<file path="src/rtl/nts_api_dispatch_pkg.sv">
// Shared constants for the NTS register-bus dispatcher: default address map,
// endpoint indices, error read pattern and a saturating counter helper.
package nts_api_dispatch_pkg;

  localparam int NTS_NUM_EP = 8;
  localparam int NTS_ADDR_W = 12;

  localparam int EP_ENGINE         = 0;
  localparam int EP_CLOCK          = 1;
  localparam int EP_COOKIE         = 2;
  localparam int EP_KEYMEM         = 3;
  localparam int EP_DEBUG          = 4;
  localparam int EP_PARSER         = 5;
  localparam int EP_NTPAUTH_KEYMEM = 6;
  localparam int EP_SPARE          = 7;

  localparam logic [31:0] ERR_DATA_DEFAULT = 32'hDEADBEEF;

  // Spare slot has base > last, so it never decodes.
  localparam logic [NTS_NUM_EP*NTS_ADDR_W-1:0] NTS_EP_BASE = {
    12'hFFF, 12'h300, 12'h200, 12'h180, 12'h080, 12'h020, 12'h010, 12'h000
  };
  localparam logic [NTS_NUM_EP*NTS_ADDR_W-1:0] NTS_EP_LAST = {
    12'h000, 12'h3FF, 12'h2FF, 12'h1F0, 12'h17F, 12'h03F, 12'h01F, 12'h00F
  };

  function automatic logic [15:0] sat_inc(input logic [15:0] value);
    return (value == 16'hFFFF) ? value : value + 16'd1;
  endfunction

endpackage

</file>
<file path="src/rtl/nts_api_dispatch_if.sv">
// Host-side and endpoint-side register bus bundle of the NTS dispatcher.
interface nts_api_dispatch_if #(
  parameter int NUM_EP  = 8,
  parameter int ADDR_W  = 12,
  parameter int LOCAL_W = 8,
  parameter int DATA_W  = 32
);
  logic                     busy;
  logic                     external_cs;
  logic                     external_we;
  logic [ADDR_W-1:0]        external_address;
  logic [DATA_W-1:0]        external_write_data;
  logic [DATA_W-1:0]        external_read_data;
  logic                     external_read_data_valid;
  logic                     external_error;
  logic                     internal_we;
  logic [LOCAL_W-1:0]       internal_address;
  logic [DATA_W-1:0]        internal_write_data;
  logic [NUM_EP-1:0]        internal_cs;
  logic [NUM_EP*DATA_W-1:0] internal_read_data;

  modport master (
    input  busy,
    output external_cs, external_we, external_address, external_write_data,
    input  external_read_data, external_read_data_valid, external_error,
    input  internal_we, internal_address, internal_write_data, internal_cs,
    output internal_read_data
  );

  modport slave (
    output busy,
    input  external_cs, external_we, external_address, external_write_data,
    output external_read_data, external_read_data_valid, external_error,
    output internal_we, internal_address, internal_write_data, internal_cs,
    input  internal_read_data
  );
endinterface

</file>
<file path="src/rtl/nts_api_decoder.sv">
// Combinational address-range decoder: lowest-index hit wins, reports the
// endpoint-local offset and whether it overflows the local address width.
module nts_api_decoder #(
  parameter int NUM_EP  = 8,
  parameter int ADDR_W  = 12,
  parameter int LOCAL_W = 8,
  parameter logic [NUM_EP*ADDR_W-1:0] EP_BASE = '0,
  parameter logic [NUM_EP*ADDR_W-1:0] EP_LAST = '0
) (
  input  logic [ADDR_W-1:0]  address,
  output logic [NUM_EP-1:0]  hit,
  output logic [LOCAL_W-1:0] offset,
  output logic               oversize
);
  logic [ADDR_W:0]   diff [NUM_EP];
  logic [NUM_EP-1:0] in_range;
  logic [ADDR_W-1:0] full_off;

  // Range test done as (addr - base) <= (last - base) with a borrow bit, so an
  // empty range (last < base) simply never matches.
  for (genvar gi = 0; gi < NUM_EP; gi++) begin : g_ep
    localparam logic [ADDR_W:0] SPAN = {1'b0, EP_LAST[gi*ADDR_W +: ADDR_W]}
                                     - {1'b0, EP_BASE[gi*ADDR_W +: ADDR_W]};
    assign diff[gi]     = {1'b0, address} - {1'b0, EP_BASE[gi*ADDR_W +: ADDR_W]};
    assign in_range[gi] = !SPAN[ADDR_W] && (diff[gi] <= SPAN);
  end

  always_comb begin
    hit      = '0;
    full_off = '0;
    for (int i = NUM_EP - 1; i >= 0; i--) begin
      if (in_range[i]) begin
        hit      = '0;
        hit[i]   = 1'b1;
        full_off = diff[i][ADDR_W-1:0];
      end
    end
  end

  assign offset   = full_off[LOCAL_W-1:0];
  assign oversize = (|hit) && ((full_off >> LOCAL_W) != '0);
endmodule

</file>
<file path="src/rtl/nts_api_dispatch.sv">
// Pipelined demux of the external 32-bit register bus onto NUM_EP endpoints,
// with error completions, write acks and saturating drop/error counters.
module nts_api_dispatch
  import nts_api_dispatch_pkg::*;
#(
  parameter int NUM_EP     = NTS_NUM_EP,
  parameter int ADDR_W     = NTS_ADDR_W,
  parameter int LOCAL_W    = 8,
  parameter int DATA_W     = 32,
  parameter logic [NUM_EP*ADDR_W-1:0] EP_BASE = NTS_EP_BASE,
  parameter logic [NUM_EP*ADDR_W-1:0] EP_LAST = NTS_EP_LAST,
  parameter int RD_LATENCY = 1,
  parameter logic [DATA_W-1:0] ERR_DATA = ERR_DATA_DEFAULT
) (
  input  logic                clk,
  input  logic                rst_n,
  nts_api_dispatch_if.slave   bus,
  output logic [15:0]         drop_count,
  output logic [15:0]         err_count
);
  logic                busy_reg, accept, done, mapped;
  logic                p0_vld_reg, p0_we_reg;
  logic [ADDR_W-1:0]   p0_addr_reg;
  logic [DATA_W-1:0]   p0_wdata_reg;
  logic [NUM_EP-1:0]   dec_hit, cs_reg, sel_reg;
  logic [LOCAL_W-1:0]  dec_offset, int_addr_reg;
  logic                dec_oversize, int_we_reg, req_we_reg, req_err_reg;
  logic [DATA_W-1:0]   int_wdata_reg, ep_data, rdata_reg;
  logic [RD_LATENCY:0] dly_reg;
  logic                valid_reg, error_reg;
  logic [15:0]         drop_reg, err_reg;

  nts_api_decoder #(
    .NUM_EP(NUM_EP), .ADDR_W(ADDR_W), .LOCAL_W(LOCAL_W),
    .EP_BASE(EP_BASE), .EP_LAST(EP_LAST)
  ) u_decoder (
    .address(p0_addr_reg), .hit(dec_hit), .offset(dec_offset), .oversize(dec_oversize)
  );

  assign accept = bus.external_cs && !busy_reg;
  assign mapped = (|dec_hit) && !dec_oversize;
  // dly_reg[0] marks the internal-cs cycle; bit RD_LATENCY is the capture cycle.
  assign done   = dly_reg[RD_LATENCY];

  always_comb begin
    ep_data = '0;
    for (int i = 0; i < NUM_EP; i++) begin
      if (sel_reg[i]) ep_data = ep_data | bus.internal_read_data[i*DATA_W +: DATA_W];
    end
  end

  always_ff @(posedge clk or negedge rst_n) begin
    if (!rst_n) begin
      busy_reg      <= 1'b0;
      p0_vld_reg    <= 1'b0;
      p0_we_reg     <= 1'b0;
      p0_addr_reg   <= '0;
      p0_wdata_reg  <= '0;
      dly_reg       <= '0;
      cs_reg        <= '0;
      sel_reg       <= '0;
      int_we_reg    <= 1'b0;
      int_addr_reg  <= '0;
      int_wdata_reg <= '0;
      req_we_reg    <= 1'b0;
      req_err_reg   <= 1'b0;
      valid_reg     <= 1'b0;
      error_reg     <= 1'b0;
      rdata_reg     <= '0;
      drop_reg      <= '0;
      err_reg       <= '0;
    end else begin
      busy_reg   <= accept ? 1'b1 : (done ? 1'b0 : busy_reg);
      p0_vld_reg <= accept;
      if (accept) begin
        p0_we_reg    <= bus.external_we;
        p0_addr_reg  <= bus.external_address;
        p0_wdata_reg <= bus.external_write_data;
      end
      dly_reg <= {dly_reg[RD_LATENCY-1:0], p0_vld_reg};

      cs_reg        <= '0;
      int_we_reg    <= 1'b0;
      int_addr_reg  <= '0;
      int_wdata_reg <= '0;
      if (p0_vld_reg) begin
        sel_reg     <= mapped ? dec_hit : '0;
        req_we_reg  <= p0_we_reg;
        req_err_reg <= !mapped;
        if (mapped) begin
          cs_reg        <= dec_hit;
          int_we_reg    <= p0_we_reg;
          int_addr_reg  <= dec_offset;
          int_wdata_reg <= p0_wdata_reg;
        end
      end

      valid_reg <= done;
      error_reg <= done && req_err_reg;
      rdata_reg <= '0;
      if (done) rdata_reg <= req_err_reg ? ERR_DATA : (req_we_reg ? '0 : ep_data);

      if (bus.external_cs && busy_reg) drop_reg <= sat_inc(drop_reg);
      if (done && req_err_reg)         err_reg  <= sat_inc(err_reg);
    end
  end

  assign bus.busy                     = busy_reg;
  assign bus.external_read_data       = rdata_reg;
  assign bus.external_read_data_valid = valid_reg;
  assign bus.external_error           = error_reg;
  assign bus.internal_cs              = cs_reg;
  assign bus.internal_we              = int_we_reg;
  assign bus.internal_address         = int_addr_reg;
  assign bus.internal_write_data      = int_wdata_reg;
  assign drop_count                   = drop_reg;
  assign err_count                    = err_reg;
endmodule

</file>
<file path="src/flat_wrapper.sv">
// flat-port wrapper written by rule: the top's interface ports become plain ports
module nts_api_dispatch_flat import nts_api_dispatch_pkg::*;
#(
  parameter int NUM_EP     = NTS_NUM_EP,
  parameter int ADDR_W     = NTS_ADDR_W,
  parameter int LOCAL_W    = 8,
  parameter int DATA_W     = 32,
  parameter logic [NUM_EP*ADDR_W-1:0] EP_BASE = NTS_EP_BASE,
  parameter logic [NUM_EP*ADDR_W-1:0] EP_LAST = NTS_EP_LAST,
  parameter int RD_LATENCY = 1,
  parameter logic [DATA_W-1:0] ERR_DATA = ERR_DATA_DEFAULT
)
  (clk, rst_n, drop_count, err_count, bus_busy, bus_external_cs, bus_external_we, bus_external_address, bus_external_write_data, bus_external_read_data, bus_external_read_data_valid, bus_external_error, bus_internal_we, bus_internal_address, bus_internal_write_data, bus_internal_cs, bus_internal_read_data);
  nts_api_dispatch_if #(.NUM_EP(NUM_EP), .ADDR_W(ADDR_W), .LOCAL_W(LOCAL_W), .DATA_W(DATA_W)) bus_i ();
  input  logic clk;
  input  logic rst_n;
  output logic [15:0] drop_count;
  output logic [15:0] err_count;
  output wire logic [$bits(bus_i.busy)-1:0] bus_busy;
  input wire logic [$bits(bus_i.external_cs)-1:0] bus_external_cs;
  input wire logic [$bits(bus_i.external_we)-1:0] bus_external_we;
  input wire logic [$bits(bus_i.external_address)-1:0] bus_external_address;
  input wire logic [$bits(bus_i.external_write_data)-1:0] bus_external_write_data;
  output wire logic [$bits(bus_i.external_read_data)-1:0] bus_external_read_data;
  output wire logic [$bits(bus_i.external_read_data_valid)-1:0] bus_external_read_data_valid;
  output wire logic [$bits(bus_i.external_error)-1:0] bus_external_error;
  output wire logic [$bits(bus_i.internal_we)-1:0] bus_internal_we;
  output wire logic [$bits(bus_i.internal_address)-1:0] bus_internal_address;
  output wire logic [$bits(bus_i.internal_write_data)-1:0] bus_internal_write_data;
  output wire logic [$bits(bus_i.internal_cs)-1:0] bus_internal_cs;
  input wire logic [$bits(bus_i.internal_read_data)-1:0] bus_internal_read_data;
  assign bus_busy = bus_i.busy;
  assign bus_i.external_cs = bus_external_cs;
  assign bus_i.external_we = bus_external_we;
  assign bus_i.external_address = bus_external_address;
  assign bus_i.external_write_data = bus_external_write_data;
  assign bus_external_read_data = bus_i.external_read_data;
  assign bus_external_read_data_valid = bus_i.external_read_data_valid;
  assign bus_external_error = bus_i.external_error;
  assign bus_internal_we = bus_i.internal_we;
  assign bus_internal_address = bus_i.internal_address;
  assign bus_internal_write_data = bus_i.internal_write_data;
  assign bus_internal_cs = bus_i.internal_cs;
  assign bus_i.internal_read_data = bus_internal_read_data;
  nts_api_dispatch #(.NUM_EP(NUM_EP), .ADDR_W(ADDR_W), .LOCAL_W(LOCAL_W), .DATA_W(DATA_W), .EP_BASE(EP_BASE), .EP_LAST(EP_LAST), .RD_LATENCY(RD_LATENCY), .ERR_DATA(ERR_DATA)) u_core (.clk(clk), .rst_n(rst_n), .bus(bus_i), .drop_count(drop_count), .err_count(err_count));
endmodule
</file>
<file path="config.mk">
export PLATFORM = ihp-sg13g2
export DESIGN_NAME = nts_api_dispatch_flat
export DESIGN_NICKNAME = d
export VERILOG_FILES = /design/src/rtl/nts_api_dispatch_pkg.sv /design/src/rtl/nts_api_dispatch_if.sv /design/src/rtl/nts_api_decoder.sv /design/src/rtl/nts_api_dispatch.sv /design/src/flat_wrapper.sv
export SDC_FILE = /design/constraint.sdc
export NUM_CORES = 1
export LEC_CHECK = 0
export ABC_AREA = 1
export BUFFER_PORTS_ARGS = -buffer_cell sg13g2_buf_2
export CAP_MARGIN = 20
export CORE_ASPECT_RATIO = 1.4
export CORE_MARGIN = 20
export CORE_UTILIZATION = 40
export CTS_CLUSTER_DIAMETER = 120
export DETAILED_ROUTE_END_ITERATION = 12
export PLACE_DENSITY = 0.85
export SLEW_MARGIN = 20
export SYNTH_ARGS = -nofsm -noshare
export SYNTH_HDL_FRONTEND = slang
export SYNTH_SLANG_ARGS = --single-unit
</file>
<file path="constraint.sdc">
create_clock -name clk -period 1.91 [get_ports clk]
set_clock_uncertainty 0.2 [all_clocks]
set_input_delay 0.382 -clock clk [delete_from_list [all_inputs] [get_ports clk]]
set_output_delay 0.382 -clock clk [all_outputs]
set_load 0.03 [all_outputs]
</file>
==> flow_metrics.tcl, run 1 <==
set metrics [dict create \
    dieArea_sq_um 53500 \
    synthTopCellsByArea "dfrbpq_1 58%, nand2_1 8.8%, mux2_1 4.7%" \
    busiest_layer "Metal2" \
    area_growth_pct 44.9 \
    drive_gt1_share_pct 34.4 \
    grt_max_degree 17 \
    seq_area_sq_um 8440 \
    cts_inserted_buffers 49 \
    yosysMostFrequentCell "nand2_1" \
    n_fill_cell 1767 \
    htree_num_levels 5 \
    drt_iter0_drc 373 \
    hold_violations 0 \
    fin_crit_ns 1.91 \
    status "complete, but fails checks" \
    synth_ff_type "dfrbpq_1" \
    vdd_drop_max_uv 5470 \
    viasPerCell 5.85 \
    syn_area_per_cell_sq_um 17.7 \
    synth_top_area_share_pct 57.8 \
    firstDrtPassIters 4 \
    portBuffers 386 \
    path_clk_slew_ns 0.03 \
    grt.total_usage_pct 10.2 \
    leakagePower_uw 1.11 \
    grt-ovfl-total 0 \
    report.power.total_uw 9100 \
    num-nets-final 1698 \
    rows 59 \
    dpl_worst_slack_ns 0.0000812 \
    required_ns 1.96 \
    yosysWarnings 1 \
    syn_nets 1128 \
    drv_fanout 1 \
    core_area_sq_um 35900 \
    antenna_left 0 \
    fp.dieW_microns 201 \
    cp-end-kind "flip-flop" \
    relSlewSlack_pct 85.9 \
    synth.cells.most_frequent "177 x nand2_1, 172 x dfrbpq_1, 70 x nand3_1" \
    grt_use_metal4_pct 0.610 \
    drcViolationCount 0 \
    root_buffer "buf_8" \
    wl_per_cell_microns 30.8 \
    first_global_vias 7927 \
    die_height_microns 266 \
    syn_inst 824 \
    critPathKind "flip-flop to flip-flop" \
    grtUsagemetal2_pct 26.8 \
    io_pins 420 \
    antenna_found_initial 0 \
    cts_buffer_depth 3 \
    drv_slew 0 \
    max_freq_ghz 0.524 \
    grt_pass1_wl_microns 61000 \
    num_tap_cells 0 \
    hpwl_microns 34300 \
    post-route-util_pct 58.9 \
    fin_crit_sh_pct 100 \
    synth_top_cell_by_area "dfrbpq_1" \
    setup_slack_ns 0.000839 \
    setup_tns_ns 0 \
    clkLatencyLatePin_ns 0.37 \
    insertedDiodeCount 0 \
    multi_input_area_sq_um 5370 \
    max_slew.worst_pin.slew_ns 0.354 \
    start_util_pct 40.6 \
    seq_area_frac_synth_pct 57.8 \
    drt-total-wl_microns 43300 \
    setup-violations-final 0 \
    metal3_usage_pct 14.8 \
    maxCapViolCount 0 \
    arrival_ns 1.96 \
    ys_ff_latch 172 \
    globalplace.congestion 0.549 \
    worst-path-max-fanout 4 \
    worstSetupStartpointType "flip-flop" \
    cts_tree "done" \
    clkSinkCount 172 \
    via_count 8220 \
    hold_path_class "primary input to flip-flop" \
    syn_area_sq_um 14600 \
    hold-worst-slack_ns 0.0636 \
    yosysUniqueCellTypes 28 \
    violations "fanout limit" \
    p_per_area_nw_per_um2 431 \
]
worst max-delay path: stages, from the launching register on:
cell,delay [ns]
dfrbpq_2,0.20
nand2_2,0.08
nor3_2,0.17
nand4_1,0.20
buf_1,0.11
buf_1,0.06
buf_1,0.06
buf_1,0.06
buf_1,0.06
buf_1,0.07
buf_1,0.07
buf_1,0.10
o21ai_1,0.10
nor2b_2,0.12
nand3_1,0.07
nand2_1,0.05
kinds of logic (layout without fill, tap and decap cells):
kind of cell / after synthesis / after routing / share of synthesized area, %
buffers and inverters: 116 / 697 / 5.40
other: 1 / 1 / 0.0498
DFF: 172 / 172 / 57.8
and+or+nand+nor: 355 / 355 / 20.2
AOI/OAI and AO/OA: 123 / 123 / 9.93
muxes: 38 / 38 / 4.73
xor gates and xnor gates: 19 / 19 / 1.89
repair_timing:
item,CTS,global route
gates resized for setup,2,9
cloned,0,0
hold buffers,46,0
endpoints found under the hold margin,46,0
pin swaps,1,11
setup buffers,1,29
endpoints found under the setup margin,16,29
per-stage QoR:
step,area (sq um),instances
4_1_cts,20900,1377
3_3_place_gp,18500,1268
6_report,21100,1405
2_1_floorplan,14600,824
5_1_grt,21100,1405
3_5_place_dp,18500,1268
final timing paths:
kind	start	end	slack, ns	depth (start not counted)
setup / recovery	u_core.err_count[0]	u_core.err_count[8]	0.0008	15
hold / removal	bus_internal_read_data[125]	u_core.bus.external_read_data[29]	0.06	3
setup reg to reg	u_core.err_count[0]	u_core.err_count[8]	0.0008	15
hold reg to reg	u_core.p0_wdata_reg[11]	u_core.bus.internal_write_data[11]	0.07	1
max in group asynchronous	rst_n	u_core.bus.internal_address[3]	0.87	3
min in group asynchronous	rst_n	u_core.bus.external_read_data[20]	0.11	1
where the power goes:
group | total, uW | internal (uW) | switching, uW
Clock | 3670 | 2510 | 1160
Combinational | 482 | 277 | 205
Sequential | 4950 | 4920 | 31.6
Total | 9100 | 7700 | 1400
placed cells by master (no fill, tap or decap), types with 28 or more instances in the layout:
master           n
nand3_1         70
inv_1           72
buf_1          118
a21o_1          30
mux2_1          38
buf_8           36
nor2b_1         36
nor2_1          28
nand2_1        175
a221oi_1        41
buf_2          400
dfrbpq_1       166
dlygate4sd3_1   46
routing by layer:
layer   vias to the layer above  routed length, microns
Metal1                     4060                       -
Metal4                        4                    2500
Metal5                        -                      27
Metal2                     3783                   23000
Metal3                      373                   17800
layout make-up:
class                           instances  share of cell area [%]
Tie cell                                1                  0.0344
Multi-Input combinational cell        535                    25.4
Inverter                               63                    1.65
Clock inverter                         12                   0.309
Sequential cell                       172                    39.9
Timing Repair Buffer                  572                    25.5
Clock buffer                           50                    7.15
Note: power is estimated with default switching activity, not from simulation.
==> run 2: changes to the inputs <==
- CTS_CLUSTER_SIZE: not set -> 4
- MAX_ROUTING_LAYER: not set -> Metal4
==> run 2 against run 1 <==
The flow finishes with violations (fanout limit, setup timing). Sequential cell count unchanged. Non-clock buffer count unchanged. Via count increased by 0.43%. Worst hold slack got worse by 0.0039 ns. Final cell count unchanged. Worst setup slack got worse by 0.0080 ns. First-iteration DRC count increased by 4.8%. Routed wire length about the same. Count of clock-buffer cells in the layout unchanged.
==> flow_metrics.tcl, run 2 (synthesized netlist as in run 1, its figures left out) <==
set metrics [dict create \
    status "complete, but fails checks" \
    violations "fanout limit, setup timing" \
    switching_share_pct 15.3 \
    area_growth_pct 44.9 \
    n_fill_cell 1767 \
    firstDrtPassIters 4 \
    grt_max_degree 17 \
    grt-ovfl-total 0 \
    worst-path-max-fanout 4 \
    multi_input_area_sq_um 5370 \
    drt-total-wl_microns 43300 \
    max_freq_ghz 0.522 \
    via_count 8255 \
    setup_slack_ns -0.00714 \
    num_tap_cells 0 \
    critPathKind "flip-flop to flip-flop" \
    drcViolationCount 0 \
    p_per_area_nw_per_um2 431 \
    required_ns 1.96 \
    p_comb_share_pct 5.3 \
    power_frac_seq_pct 54.4 \
    die_height_microns 266 \
    path_clk_slew_ns 0.03 \
    intPower_uw 7700 \
    rows 59 \
    wl_per_cell_microns 30.8 \
    relSlewSlack_pct 86.0 \
    p_switching_uw 1400 \
    routed-wl-metal4_microns 2730 \
    vdd_drop_max_uv 5480 \
    cts_inserted_buffers 49 \
    max_slew.worst_pin.slew_ns 0.351 \
    clkPwrFrac_pct 40.3 \
    start_util_pct 40.6 \
    io_pins 420 \
    clkLatencyLatePin_ns 0.37 \
    drive_gt1_share_pct 34.4 \
    leakagePower_uw 1.11 \
    dieArea_sq_um 53500 \
    seq_area_sq_um 8440 \
    grt_pass1_wl_microns 61100 \
    final_common_cell "buf_2" \
    portBuffers 386 \
    metal2_length_microns 22700 \
    insertedDiodeCount 0 \
    post-route-util_pct 58.9 \
    root_buffer "buf_8" \
    final_cell_mix "400 x buf_2, 175 x nand2_1, 166 x dfrbpq_1" \
    hold-worst-slack_ns 0.0598 \
    hold_path_class "primary input to flip-flop" \
    drv_slew 0 \
    cp-end-kind "flip-flop" \
    hold_violations 0 \
    drv_fanout 1 \
    fin_crit_sh_pct 100 \
    grt.total_usage_pct 14.1 \
    cts_tree "done" \
    setup-violations-final 1 \
    core_area_sq_um 35900 \
    r2r_slack_ns -0.007 \
    dr_wl_metal3_microns 17900 \
    antenna_found_initial 0 \
    num-nets-final 1698 \
    first_global_vias 7970 \
    antenna_left 0 \
    htree_num_levels 5 \
    drt_iter0_drc 391 \
    clkSinkCount 172 \
    report.power.total_uw 9100 \
    maxCapViolCount 0 \
    viasPerCell 5.88 \
    cts_buffer_depth 3 \
    fp.dieW_microns 201 \
    fin_crit_ns 1.92 \
    globalplace.congestion 0.689 \
    worstSetupStartpointType "flip-flop" \
    hpwl_microns 34300 \
    arrival_ns 1.97 \
]
run 2: cell counts in the layout (fill, tap and decap cells not counted):
No cell type changed its count.
run 2: final cells by class:
type,count,share of cell area (%)
tie,1,0.0344
timing repair buffer,572,25.5
clock buffer,50,7.15
inverter,63,1.65
multi-input combinational,535,25.4
sequential,172,39.9
clock inverter,12,0.309
run 2: critical path, stage by stage, from the launching register on:
cell and delay (ns):
dfrbpq_2 0.20, nand2_2 0.08, nor3_2 0.17, nand4_1 0.20
buf_1 0.11, buf_1 0.06, buf_1 0.06, buf_1 0.06
buf_1 0.07, buf_1 0.07, buf_1 0.08, buf_1 0.10
o21ai_1 0.10, nor2b_2 0.12, nand3_1 0.07, nand2_1 0.05
run 2: timing repair:
action                                  in CTS  in global routing
endpoints found under the hold margin       46                  0
resized for setup                            2                  9
pin swaps                                    1                 11
endpoints found under the setup margin      16                 29
hold buffers                                46                  0
setup buffers                                1                 29
run 2: power by group through the flow:
stage | logic, uW | clock network [uW] | registers (uW)
6_report | 484 | 3660 | 4950
3_3_place_gp | 408 | 0 | 4990
2_1_floorplan | 76.7 | 0 | 5030
5_1_grt | 513 | 3880 | 4950
4_1_cts | 473 | 3710 | 4950
3_5_place_dp | 415 | 0 | 4990
run 2: routing by layer:
| metal | global-route usage (%) | vias up | share of wire [%] |
|---|---|---|---|
| Metal5 | - | - | 0 |
| Metal4 | 0.610 | 0 | 6.3 |
| Metal3 | 14.7 | 385 | 41 |
| Metal2 | 26.8 | 3815 | 52 |
| Metal1 | - | 4055 | - |
run 2: final timing paths:
kind	depth (start not counted)	from	endpoint
min	3	bus_internal_read_data[125]	u_core.bus.external_read_data[29]
max reg2reg	15	u_core.err_count[0]	u_core.err_count[8]
min in group asynchronous	1	rst_n	u_core.bus.external_read_data[20]
max	15	u_core.err_count[0]	u_core.err_count[8]
min reg2reg	1	u_core.p0_wdata_reg[11]	u_core.bus.internal_write_data[11]
max in group asynchronous	3	rst_n	u_core.bus.internal_address[2]
run 2: through the flow:
step / cell area [sq um] / setup TNS [ns] / worst slack [ns] / cells
5_1_grt: 21100 / -0.944 / -0.113 / 1405
3_5_place_dp: 18500 / 0 / 0.0000812 / 1268
4_1_cts: 20900 / 0 / 0.0233 / 1377
2_1_floorplan: 14600 / 0 / 0.00347 / 824
6_report: 21100 / -0.00714 / -0.00714 / 1405
3_3_place_gp: 18500 / 0 / 0.0838 / 1268
